--- src/rtl/usb_pkg.sv ---
// Shared USB link-layer definitions: PID values, PID type field, CRC seeds, TX FSM states.
package usb_pkg;

  localparam logic [3:0] PID_OUT   = 4'b0001;
  localparam logic [3:0] PID_IN    = 4'b1001;
  localparam logic [3:0] PID_SOF   = 4'b0101;
  localparam logic [3:0] PID_SETUP = 4'b1101;
  localparam logic [3:0] PID_DATA0 = 4'b0011;
  localparam logic [3:0] PID_DATA1 = 4'b1011;
  localparam logic [3:0] PID_ACK   = 4'b0010;
  localparam logic [3:0] PID_NAK   = 4'b1010;
  localparam logic [3:0] PID_STALL = 4'b1110;

  // PID[1:0] selects the packet shape
  localparam logic [1:0] PT_SPECIAL   = 2'b00;
  localparam logic [1:0] PT_TOKEN     = 2'b01;
  localparam logic [1:0] PT_HANDSHAKE = 2'b10;
  localparam logic [1:0] PT_DATA      = 2'b11;

  localparam logic [15:0] CRC16_INIT = 16'hFFFF;
  localparam logic [4:0]  CRC5_INIT  = 5'h1F;

  typedef enum logic [2:0] {
    ST_IDLE, ST_PID, ST_TOK1, ST_TOK2, ST_DATA, ST_CRC_LO, ST_CRC_HI
  } tx_state_e;

  function automatic logic [4:0] rev5(input logic [4:0] v);
    return {v[0], v[1], v[2], v[3], v[4]};
  endfunction

endpackage

--- src/rtl/crc16_byte.sv ---
// Next CRC16 (poly 0x8005, reflected register form) after one byte, LSB first.
module crc16_byte (
  input  logic [15:0] c,
  input  logic [7:0]  d,
  output logic [15:0] c_out
);
  logic [15:0] r;

  always_comb begin
    r = c;
    for (int i = 0; i < 8; i++) begin
      r = (r >> 1) ^ (((r[0] ^ d[i]) == 1'b1) ? 16'hA001 : 16'h0000);
    end
    c_out = r;
  end
endmodule

--- src/rtl/crc5.sv ---
// USB token CRC5 (x^5+x^2+1) over an 11-bit field sent LSB first.
// c_out is the complemented remainder with bit 4 as the first bit on the wire.
module crc5 (
  input  logic [4:0]  c,
  input  logic [10:0] d,
  output logic [4:0]  c_out
);
  logic [4:0] r;

  always_comb begin
    r = c;
    for (int i = 0; i < 11; i++) begin
      r = {r[3:0], 1'b0} ^ (((d[i] ^ r[4]) == 1'b1) ? 5'h05 : 5'h00);
    end
    c_out = ~r;
  end
endmodule

--- src/rtl/usb_pkt_tx.sv ---
// USB TX packet builder: handshake/token/SOF/DATA bytes with CRC5/CRC16 appended, one byte per handshake.
// Define USB_PKT_TX_SOF_EN to build SOF from tx_frame; otherwise SOF is an ordinary addr/endp token.
module usb_pkt_tx
  import usb_pkg::*;
#(
  parameter int MAX_PKT_LEN = 64
) (
  input  logic        clk,
  input  logic        rst_n,
  input  logic [3:0]  tx_pid,
  input  logic [6:0]  tx_addr,
  input  logic [3:0]  tx_endp,
  input  logic [10:0] tx_frame,
  input  logic        tx_zlp,
  input  logic        tx_valid,
  output logic        tx_ready,
  input  logic [7:0]  tx_data,
  input  logic        tx_data_valid,
  input  logic        tx_data_last,
  output logic        tx_data_ready,
  output logic        tx_len_err,
  output logic        tx_to_sop,
  output logic        tx_to_eop,
  output logic        tx_to_valid,
  input  logic        tx_to_ready,
  output logic [7:0]  tx_to_data,
  output logic        tx_con_pid_en,
  output logic [3:0]  tx_con_pid
);
  localparam int CNT_W = $clog2(MAX_PKT_LEN + 1);
  localparam logic [CNT_W-1:0] LAST_IDX = CNT_W'(MAX_PKT_LEN - 1);

  tx_state_e        state_q, state_d;
  logic [7:0]       dat_q, dat_d;
  logic             vld_q, vld_d, sop_q, sop_d, eop_q, eop_d, pen_q, pen_d;
  logic             rdy_q, rdy_d, lerr_q, lerr_d, zlp_q, zlp_d, done_q, done_d;
  logic [3:0]       pid_q, pid_d;
  logic [10:0]      tok_q, tok_d, tok_load;
  logic [15:0]      crc_q, crc_d, crc16_nxt;
  logic [CNT_W-1:0] cnt_q, cnt_d;
  logic [4:0]       crc5_out;
  logic             advance;

`ifdef USB_PKT_TX_SOF_EN
  assign tok_load = (tx_pid == PID_SOF) ? tx_frame : {tx_endp, tx_addr};
`else
  logic unused_frame;
  assign unused_frame = ^tx_frame;
  assign tok_load     = {tx_endp, tx_addr};
`endif

  crc5 u_crc5 (.c(CRC5_INIT), .d(tok_q), .c_out(crc5_out));
  crc16_byte u_crc16 (.c(crc_q), .d(tx_data), .c_out(crc16_nxt));

  // The output register may be refilled when empty or when its byte leaves this cycle
  assign advance       = ~vld_q | tx_to_ready;
  assign tx_data_ready = (state_q == ST_DATA) & ~done_q & advance;

  always_comb begin
    state_d = state_q; dat_d = dat_q; vld_d = vld_q; sop_d = sop_q; eop_d = eop_q;
    pen_d = pen_q; rdy_d = rdy_q; lerr_d = 1'b0; zlp_d = zlp_q; done_d = done_q;
    pid_d = pid_q; tok_d = tok_q; crc_d = crc_q; cnt_d = cnt_q;
    case (state_q)
      ST_IDLE: if (tx_valid) begin
        state_d = ST_PID; dat_d = {~tx_pid, tx_pid}; vld_d = 1'b1; sop_d = 1'b1; pen_d = 1'b1;
        eop_d = (tx_pid[1:0] == PT_HANDSHAKE) | (tx_pid[1:0] == PT_SPECIAL);
        rdy_d = 1'b0; pid_d = tx_pid; zlp_d = tx_zlp; tok_d = tok_load;
        crc_d = CRC16_INIT; cnt_d = '0; done_d = 1'b0;
      end
      ST_PID: if (tx_to_ready) begin
        sop_d = 1'b0; pen_d = 1'b0;
        case (pid_q[1:0])
          PT_TOKEN: begin state_d = ST_TOK1; dat_d = tok_q[7:0]; end
          PT_DATA: begin
            if (zlp_q) begin state_d = ST_CRC_LO; dat_d = ~crc_q[7:0]; end
            else begin state_d = ST_DATA; vld_d = 1'b0; end
          end
          default: begin state_d = ST_IDLE; vld_d = 1'b0; eop_d = 1'b0; rdy_d = 1'b1; end
        endcase
      end
      ST_TOK1: if (tx_to_ready) begin
        state_d = ST_TOK2; dat_d = {rev5(crc5_out), tok_q[10:8]}; eop_d = 1'b1;
      end
      ST_DATA: if (advance) begin
        if (done_q) begin
          state_d = ST_CRC_LO; dat_d = ~crc_q[7:0]; vld_d = 1'b1;
        end else if (tx_data_valid) begin
          dat_d = tx_data; vld_d = 1'b1; crc_d = crc16_nxt; cnt_d = cnt_q + CNT_W'(1);
          done_d = tx_data_last | (cnt_q == LAST_IDX);
          lerr_d = ~tx_data_last & (cnt_q == LAST_IDX);
        end else begin
          vld_d = 1'b0;
        end
      end
      ST_CRC_LO: if (tx_to_ready) begin
        state_d = ST_CRC_HI; dat_d = ~crc_q[15:8]; eop_d = 1'b1;
      end
      ST_TOK2, ST_CRC_HI: if (tx_to_ready) begin
        state_d = ST_IDLE; vld_d = 1'b0; eop_d = 1'b0; rdy_d = 1'b1;
      end
      default: begin state_d = ST_IDLE; vld_d = 1'b0; rdy_d = 1'b1; end
    endcase
  end

  always_ff @(posedge clk or negedge rst_n) begin
    if (!rst_n) begin
      state_q <= ST_IDLE; dat_q <= '0; vld_q <= 1'b0; sop_q <= 1'b0; eop_q <= 1'b0;
      pen_q <= 1'b0; rdy_q <= 1'b1; lerr_q <= 1'b0; zlp_q <= 1'b0; done_q <= 1'b0;
      pid_q <= '0; tok_q <= '0; crc_q <= '0; cnt_q <= '0;
    end else begin
      state_q <= state_d; dat_q <= dat_d; vld_q <= vld_d; sop_q <= sop_d; eop_q <= eop_d;
      pen_q <= pen_d; rdy_q <= rdy_d; lerr_q <= lerr_d; zlp_q <= zlp_d; done_q <= done_d;
      pid_q <= pid_d; tok_q <= tok_d; crc_q <= crc_d; cnt_q <= cnt_d;
    end
  end

  assign tx_ready      = rdy_q;
  assign tx_len_err    = lerr_q;
  assign tx_to_sop     = sop_q;
  assign tx_to_eop     = eop_q;
  assign tx_to_valid   = vld_q;
  assign tx_to_data    = dat_q;
  assign tx_con_pid_en = pen_q;
  assign tx_con_pid    = pid_q;
endmodule

--- config.mk ---
export PLATFORM = ihp-sg13g2
export DESIGN_NAME = usb_pkt_tx
export DESIGN_NICKNAME = d
export VERILOG_FILES = /design/src/rtl/usb_pkg.sv /design/src/rtl/crc16_byte.sv /design/src/rtl/crc5.sv /design/src/rtl/usb_pkt_tx.sv
export SDC_FILE = /design/constraint.sdc
export NUM_CORES = 1
export LEC_CHECK = 0
export BUFFER_PORTS_ARGS = -buffer_cell sg13g2_buf_2
export CORE_AREA = 20 20 123 126
export DETAILED_ROUTE_END_ITERATION = 8
export DIE_AREA = 0 0 143 146
export PLACE_DENSITY = 0.83
export SYNTH_ARGS = -nofsm -noshare
export SYNTH_HDL_FRONTEND = slang
export SYNTH_SLANG_ARGS = --single-unit
--- constraint.sdc ---
create_clock -name clk -period 3.1 [get_ports clk]
set_clock_uncertainty 0.2 [all_clocks]
set_input_delay 0.31 -clock clk [delete_from_list [all_inputs] [get_ports clk]]
set_output_delay 0.31 -clock clk [all_outputs]
set_load 0.02 [all_outputs]
==> results of run 1 <==
[area by class of cell]
cell class              count  area [sq um]
fillers                   536          3760
multi-input cells         275          2990
flip-flops and latches     56          2740
repair buffers             82           684
inverters                  31           169
clock buffers               9           131
[per-stage QoR]
stage	std cells	area, sq um	hold slack [ns]	total power [mW]	util
finish	453	6720	0.0617	3.00	0.641
detailed placement	444	6590	0.0819	2.74	0.628
global route	453	6720	0.0343	3.19	0.641
CTS	453	6720	0.0478	3.00	0.641
floorplan	386	6140	0.0682	2.42	-
global placement	444	6590	0.0756	2.71	0.628
[layer usage]
| layer | part of all wire | up-vias |
|---|---|---|
| Metal4 | 0.063 | 4 |
| Metal5 | 0.0039 | - |
| Metal2 | 0.51 | 1352 |
| Metal1 | - | 1510 |
| Metal3 | 0.42 | 111 |
[worst max-delay path by stage]
| stage | from | endpoint | slack, ns | cells past startpoint |
|---|---|---|---|---|
| after floorplan | tx_data[1] | crc_q[0] | 1.70 | 6 |
| after global placement | state_q[0] | tx_to_data[5] | 1.14 | 9 |
| after detailed placement | state_q[0] | tx_to_data[5] | 1.09 | 9 |
| after CTS | state_q[0] | tx_to_data[5] | 1.06 | 9 |
| after global routing | state_q[0] | tx_to_data[5] | 0.89 | 9 |
| final | state_q[0] | tx_to_data[5] | 1.03 | 9 |
[synthesized netlist by cell type, types with 11 or more instances]
library cell / count
a22oi_1: 27
dfrbpq_1: 56
nor2_1: 12
buf_2: 11
a21oi_1: 20
o21ai_1: 43
nand2b_1: 15
nand2_1: 33
mux2_1: 25
inv_1: 31
xnor2_1: 33
[state kept, by name (all words and copies together), names as in the netlist, 3 cells and up]
name        count
cnt_q           7
crc_q          16
state_q         3
tok_q          11
tx_con_pid      4
tx_to_data      8
[cells by family after synthesis]
logic type      count (synthesis)
buf+inv                        55
compound gates                 97
xor+xnor                       40
flops                          56
simple gates                  113
mux                            25
[power by group]
group / switching (mW) / internal, mW
clock: 0.142 / 0.107
sequential: 0.143 / 1.27
combinational: 0.720 / 0.611
total: 1.01 / 1.99
[critical path, cell delays in order, from the launching register on]
cell and delay [ns]:
dfrbpq_1 0.27, buf_2 0.16, buf_1 0.17, buf_1 0.16, nand2b_1 0.18, nor3_1 0.36, a221oi_1 0.18, o21ai_1 0.09
a221oi_1 0.07, a21oi_1 0.09
==> impl_metrics.toml, run 1 <==
[clock_network]
cts_sinks = 56
cts_buffers = 9
clock_path_buffers = 2
htreeDepth = 3
root_buffer = "buf_4"
cts_hold_buf = 0
cts_tree = "built"
clock_latency_ns = 0.24
path_clk_slew_ns = 0.06
post_cts_resized = 0
postCtsSetupBuffers = 0

[route]
wl_metal4_um = 740
wl_per_cell_um = 26.1
first_pass_iters = 4
dr_total_vias = 2977
metal3_length_um = 4990
drt-metal2-wl_um = 6060
routed_wl_um = 11800
drtIter0Drc = 226
drc = 0
viasPerCell = 6.57
final_antenna_net_count = 0

[logic_synthesis]
synth-seq-cells = 56
synthDominantCellAreaShare = 0.447
synthXorXnorAreaFrac = 0.0946
synth_largest_area_cell = "dfrbpq_1"
ys.flop_type = "dfrbpq_1"
synth.area.top_cells = "dfrbpq_1, xnor2_1, mux2_1"
postSynthCellCount = 386
synth_cell_type_count = 28
yosysSeqAreaShare = 0.447
synth-compound-area-share = 0.157
synth_area_sq_um = 6140
synthMuxAreaShare = 0.0739
synth_comb_area_leader = "simple AND/OR/NAND/NOR gates"
syn-num-nets = 427
synth_area_per_cell_sq_um = 15.9
yosys_warnings = 1
synthSimpleGateAreaFrac = 0.162

[die]
die-area_sq_um = 20900
row_count = 27
die_h_um = 146
ios = 60
die_w_um = 143
num_tap_cells = 0
coreArea_sq_um = 10500
start_util = 0.585

[grt]
use_metal4 = 0.00219
grt_max_degree = 9
grt_pass1_vias = 2963
grt_remaining_overflow = 0
grt_pass1_wl_um = 18900
antenna_found_initial = 0
top_usage_layer = "Metal2"
metal2_usage = 0.209
grt_util_metal3 = 0.117
track_usage = 0.0798

[pwr]
power.density_nw_per_um2 = 446
total_leakage_power_nw = 272
peakVddDrop_uv = 4970

[place]
place_ws_ns = 1.09
io_buffers = 48
gp_congestion = 0.505
hpwl_um = 9350

[setup_path]
r2r_start = "state_q[0]"
reg2reg_to = "tx_to_data[5]"
cp_max_fo = 8
crit_type = "reg2reg"
critical_path_arrival_ns = 1.98
r2r_setup_slack_ns = 1.03
r2r_cells = 9
crit_path_end_kind = "flip-flop"
cp-start-kind = "flip-flop"
crit_required_ns = 3.00

[timing]
setup_viol = 0
min_period_ns = 2.07
finalCritPeriodShare = 0.668
tightest_slew_ns = 0.388
fin_ws_ns = 1.03
hold_viol_final = 0
rsz0062_at_grt = "false"
slew_headroom = 0.845
finalSetupTns_ns = 0
final-max-slew-violation-count = 0
drv_fanout = 0
fmax_ghz = 0.483

[layout]
area_growth_pct = 9.49
drive_gt1_frac = 0.132
final_nets = 496
diodes = 0
mostFrequentLayoutCell = "dfrbpq_1"
final_cell_mix = "dfrbpq_1, buf_2, o21ai_1"

[hold_path]
hold_end = "tx_len_err"
hold_depth = 2
worstHoldStart = "tx_data_valid"
hp-class = "in2reg"

[outcome]
status = "complete, no violations"

[flow_run]
drv_cap = 0
Note: power is estimated with default switching activity, not from simulation.
==> run 2, diff against run 1 <==
--- a/config.mk
+++ b/config.mk
@@ -6,10 +6,10 @@
 export NUM_CORES = 1
 export LEC_CHECK = 0
 export BUFFER_PORTS_ARGS = -buffer_cell sg13g2_buf_2
-export CORE_AREA = 20 20 123 126
+export CORE_AREA = 20 20 125 128
 export DETAILED_ROUTE_END_ITERATION = 8
-export DIE_AREA = 0 0 143 146
-export PLACE_DENSITY = 0.83
+export DIE_AREA = 0 0 145 148
+export PLACE_DENSITY = 0.81
 export SYNTH_ARGS = -nofsm -noshare
 export SYNTH_HDL_FRONTEND = slang
 export SYNTH_SLANG_ARGS = --single-unit
==> constraint.sdc (replaced) <==
create_clock -name clk -period 2.15 [get_ports clk]
set_clock_uncertainty 0.2 [all_clocks]
set_input_delay 0.215 -clock clk [delete_from_list [all_inputs] [get_ports clk]]
set_output_delay 0.215 -clock clk [all_outputs]
set_load 0.02 [all_outputs]
==> run 2 against run 1 <==
Compared with the run above:
- clock power up 49%
- register-to-register slack worse by 0.74 ns
- final area grew 4.7%
- highest routed layer unchanged
- critical endpoint is now tx_to_data[2]
==> impl_metrics.toml, run 2 (synthesis gave the netlist of run 1 again) <==
[layout]
final_nets = 519
mostFrequentLayoutCell = "dfrbpq_1"
final_cell_mix = "dfrbpq_1, buf_2, o21ai_1"
n_fill_cell = 545
diodes = 0
drive_gt1_frac = 0.128
area_growth_pct = 14.6
largest_reg_flops = 16
regMostFlops = "crc_q"

[pwr]
power_frac_comb = 0.453
switching_share = 0.346
net-switching-power_mw = 1.52
internal_power_mw = 2.89
total_leakage_power_nw = 269
power.density_nw_per_um2 = 627
peakVddDrop_uv = 10600
clkPwrFrac = 0.084
p_seq_frac = 0.463

[setup_path]
cp-start-kind = "flip-flop"
r2r_setup_slack_ns = 0.29
crit_type = "reg2reg"
r2r_start = "state_q[1]"
crit_path_top_delay_cell = "and3_1"
reg2reg_to = "tx_to_data[2]"
r2r_cells = 7
cp_max_fo = 8
crit_chain = "buf_1 > buf_1 > nor3_1 > a21oi_1 > and3_1 > buf_1 > mux2_1"
critical_path_arrival_ns = 1.78
crit_required_ns = 2.07
crit_path_end_kind = "flip-flop"
max_stage_delay_ns = 0.29
crit_top_cell = "buf_1"

[clock_network]
path_clk_slew_ns = 0.05
clock_latency_ns = 0.24
cts_sinks = 56
cts_buffers = 9
clock_path_buffers = 2
cts_tree = "built"
htreeDepth = 3
root_buffer = "buf_4"

[die]
ios = 60
num_tap_cells = 0
die-area_sq_um = 21500
die_h_um = 148
row_count = 27
start_util = 0.575
coreArea_sq_um = 10700
die_w_um = 145

[route]
dr_total_vias = 3101
final_antenna_net_count = 0
routed_wl_um = 13000
first_pass_iters = 4
viasPerCell = 6.51
wl_per_cell_um = 27.3
drtIter0Drc = 231
drc = 0

[timing]
rsz0062_at_grt = "false"
drv_fanout = 0
timing.hold.ws_ns = 0.0450
slew_headroom = 0.830
fmax_ghz = 0.537
tightest_slew_ns = 0.425
min_period_ns = 1.86
hold_viol_final = 0
finalSetupTns_ns = 0
setup_viol = 0
finalCritPeriodShare = 0.866
final-max-slew-violation-count = 0

[place]
io_buffers = 48
gp_congestion = 0.555
hpwl_um = 9930

[flow_run]
drv_cap = 0

[outcome]
status = "complete, no violations"

[hold_path]
hold_depth = 2
worstHoldStart = "tx_pid[3]"
hp-class = "in2reg"
hold_end = "tx_con_pid[3]"

[grt]
antenna_found_initial = 0
grt_pass1_wl_um = 20000
grt_remaining_overflow = 0
grt_max_degree = 9
track_usage = 0.0828
grt_pass1_vias = 3102
## run 2: area by class of cell
| type | instances | area (sq um) | area share |
|---|---|---|---|
| Inverter | 31 | 169 | 0.0240 |
| Sequential cell | 56 | 2740 | 0.390 |
| Multi-Input combinational cell | 275 | 2990 | 0.425 |
| Timing Repair Buffer | 105 | 998 | 0.142 |
| Clock buffer | 9 | 131 | 0.0186 |
## run 2: stage by stage
stage / total power, mW / area [sq um] / utilization / worst slack, ns / std cells
detailed placement: 4.00 / 6640 / 0.622 / 0.351 / 451
finish: 4.41 / 7030 / 0.659 / 0.287 / 476
global placement: 3.93 / 6640 / 0.622 / 0.433 / 451
CTS: 4.39 / 7020 / 0.657 / 0.332 / 475
global route: 4.65 / 7030 / 0.659 / 0.221 / 476
floorplan: 3.49 / 6140 / - / 0.847 / 386
## run 2: worst max-delay path by stage
stage,end,slack (ns),start
final,tx_to_data[2],0.29,state_q[1]
after global routing,tx_to_data[2],0.22,state_q[1]
after CTS,tx_to_data[2],0.33,state_q[1]
after detailed placement,tx_to_data[2],0.35,state_q[1]
after global placement,tx_to_data[2],0.43,state_q[1]
after floorplan,crc_q[0],0.85,tx_data[1]
## run 2: critical path: cells and delay by family (launching register included)
kind / cells / cell delay [ns]
DFF: 1 / 0.27
muxes: 1 / 0.18
buffers and inverters: 3 / 0.57
AOI/OAI and AO/OA: 1 / 0.14
and+or+nand+nor: 2 / 0.38
## run 2: what timing repair did
action / in CTS / in global routing
hold endpoints to repair: 16 / 1
setup buffers: 0 / 0
resized for setup: 0 / 0
hold buffers: 15 / 1
setup endpoints to repair: 0 / 0
## run 2: per-layer routing
metal   GRT usage  wire length, um
Metal2      0.217             6610
Metal3      0.123             5670
Metal4    0.00439              717
Metal5          0               18
## run 2: power groups by stage
stage	sequential [mW]	combinational (mW)	clock (mW)
after floorplan	2.05	1.44	0
after global placement	2.05	1.88	0
after detailed placement	2.06	1.94	0
after CTS	2.04	1.97	0.381
after global routing	2.07	2.16	0.415
final	2.04	2.00	0.370
==> run 3, diff against run 2 <==
--- a/config.mk
+++ b/config.mk
@@ -6,10 +6,10 @@
 export NUM_CORES = 1
 export LEC_CHECK = 0
 export BUFFER_PORTS_ARGS = -buffer_cell sg13g2_buf_2
-export CORE_AREA = 20 20 125 128
+export CORE_AREA = 20 20 123 126
 export DETAILED_ROUTE_END_ITERATION = 8
-export DIE_AREA = 0 0 145 148
-export PLACE_DENSITY = 0.81
+export DIE_AREA = 0 0 143 146
+export PLACE_DENSITY = 0.83
 export SYNTH_ARGS = -nofsm -noshare
 export SYNTH_HDL_FRONTEND = slang
 export SYNTH_SLANG_ARGS = --single-unit
==> constraint.sdc (replaced) <==
create_clock -name clk -period 2.2 [get_ports clk]
set_clock_uncertainty 0.2 [all_clocks]
set_input_delay 0.22 -clock clk [delete_from_list [all_inputs] [get_ports clk]]
set_output_delay 0.22 -clock clk [all_outputs]
set_load 0.02 [all_outputs]
==> run 3 against run 2 <==
Compared with the run above:
- critical path depth did not move
- power fell by 1.8%
- hold slack lost 0.021 ns
- utilization is 0.94 points higher
- sequential cell count stayed put
- first-iteration DRC count increased by 19%
==> impl_metrics.toml, run 3 (synthesis gave the netlist of run 1 again) <==
[die]
die-area_sq_um = 20900
num_tap_cells = 0
die_h_um = 146
die_w_um = 143
start_util = 0.585
row_count = 27
ios = 60
coreArea_sq_um = 10500

[setup_path]
max_stage_delay_ns = 0.39
crit_required_ns = 2.11
critical_path_arrival_ns = 1.71
crit_family = "simple AND/OR/NAND/NOR gates"
crit_top_cell = "a221oi_1"
r2r_start = "state_q[0]"
crit_type = "reg2reg"
crit_path_top_delay_cell = "nor3_1"
crit_path_end_kind = "flip-flop"
crit_chain = "buf_1 > nand2b_1 > nor3_1 > a221oi_1 > o21ai_1 > a221oi_1 > a21oi_1"
crit_buf_inv = 1
r2r_setup_slack_ns = 0.40
reg2reg_to = "tx_to_data[5]"
cp_max_fo = 8
path_depth = 7
r2r_cells = 7
cp-start-kind = "flip-flop"

[timing]
hold_viol_final = 0
tightest_slew_ns = 0.424
finalCritPeriodShare = 0.817
drv_fanout = 0
slew_headroom = 0.831
min_period_ns = 1.80
setup_viol = 0
rsz0062_at_grt = "false"
finalSetupTns_ns = 0
final-max-slew-violation-count = 0
fmax_ghz = 0.557

[route]
wl_per_cell_um = 26.9
first_pass_iters = 4
wl_metal4_um = 913
dr_total_vias = 3183
drc = 0
viasPerCell = 6.73
drtIter0Drc = 276
routed_wl_um = 12700
drt-metal2-wl_um = 6400
metal3_length_um = 5310
final_antenna_net_count = 0

[hold_path]
hp-class = "in2reg"
worstHoldStart = "tx_pid[3]"
hold_depth = 2
hold_end = "tx_con_pid[3]"

[clock_network]
path_clk_slew_ns = 0.06
cts_buffers = 9
postCtsSetupBuffers = 0
clock_path_buffers = 2
htreeDepth = 3
cts_tree = "built"
cts_sinks = 56
root_buffer = "buf_4"
post_cts_resized = 0
clock_latency_ns = 0.24

[layout]
n_fill_cell = 512
drive_gt1_frac = 0.129
regMostFlops = "crc_q"
mostFrequentLayoutCell = "dfrbpq_1"
final_nets = 516
area_growth_pct = 14.1
final_util = 0.668
diodes = 0
final_area_sq_um = 7000
largest_reg_flops = 16
final_cell_mix = "dfrbpq_1, buf_2, o21ai_1"

[pwr]
peakVddDrop_uv = 9830
power.density_nw_per_um2 = 619
total_leakage_power_nw = 260

[grt]
grt_max_degree = 9
grt_remaining_overflow = 0
antenna_found_initial = 0
grt_pass1_vias = 3023
grt_pass1_wl_um = 19500
track_usage = 0.0828

[place]
place_area_sq_um = 6630
io_buffers = 48
hpwl_um = 9620
gp_congestion = 0.505

[outcome]
status = "complete, no violations"

[flow_run]
drv_cap = 0
==> run 3: worst max path at each step <==
stage,to,start,slack (ns)
after floorplan,crc_q[0],tx_data[1],0.89
after global placement,tx_to_data[6],state_q[0],0.50
after detailed placement,tx_to_data[1],state_q[0],0.49
after CTS,tx_to_data[1],state_q[0],0.48
after global routing,tx_to_data[3],state_q[0],0.38
final,tx_to_data[5],state_q[0],0.40
==> run 3: power breakdown <==
group	switching [mW]	internal, mW
Clock	0.221	0.151
Sequential	0.201	1.79
Combinational	1.09	0.880
==> run 3: cell type report <==
type                            count  area, sq um  share of cell area
Timing Repair Buffer              102          967               0.138
Multi-Input combinational cell    275         2990               0.427
Sequential cell                    56         2740               0.392
Inverter                           31          169              0.0241
Clock buffer                        9          131              0.0187
==> run 3: routing by layer <==
layer / vias up / part of all wire / global-route usage
Metal1: 1545 / - / -
Metal2: 1461 / 0.50 / 0.216
Metal3: 164 / 0.42 / 0.122
Metal4: 13 / 0.072 / 0.00393
Metal5: - / 0.0063 / 0
==> run 3: timing repair <==
item	CTS	global route
hold endpoints to repair	16	0
hold buffers	15	0
endpoints found under the setup margin	0	0
==> run 3: stage by stage <==
stage	hold WS, ns	instances	setup slack (ns)	power, mW
floorplan	0.0682	386	0.892	3.41
global placement	0.0768	449	0.503	3.82
detailed placement	0.0792	449	0.494	3.88
CTS	0.00879	473	0.481	4.27
global route	0.00268	473	0.378	4.54
finish	0.0241	473	0.403	4.33
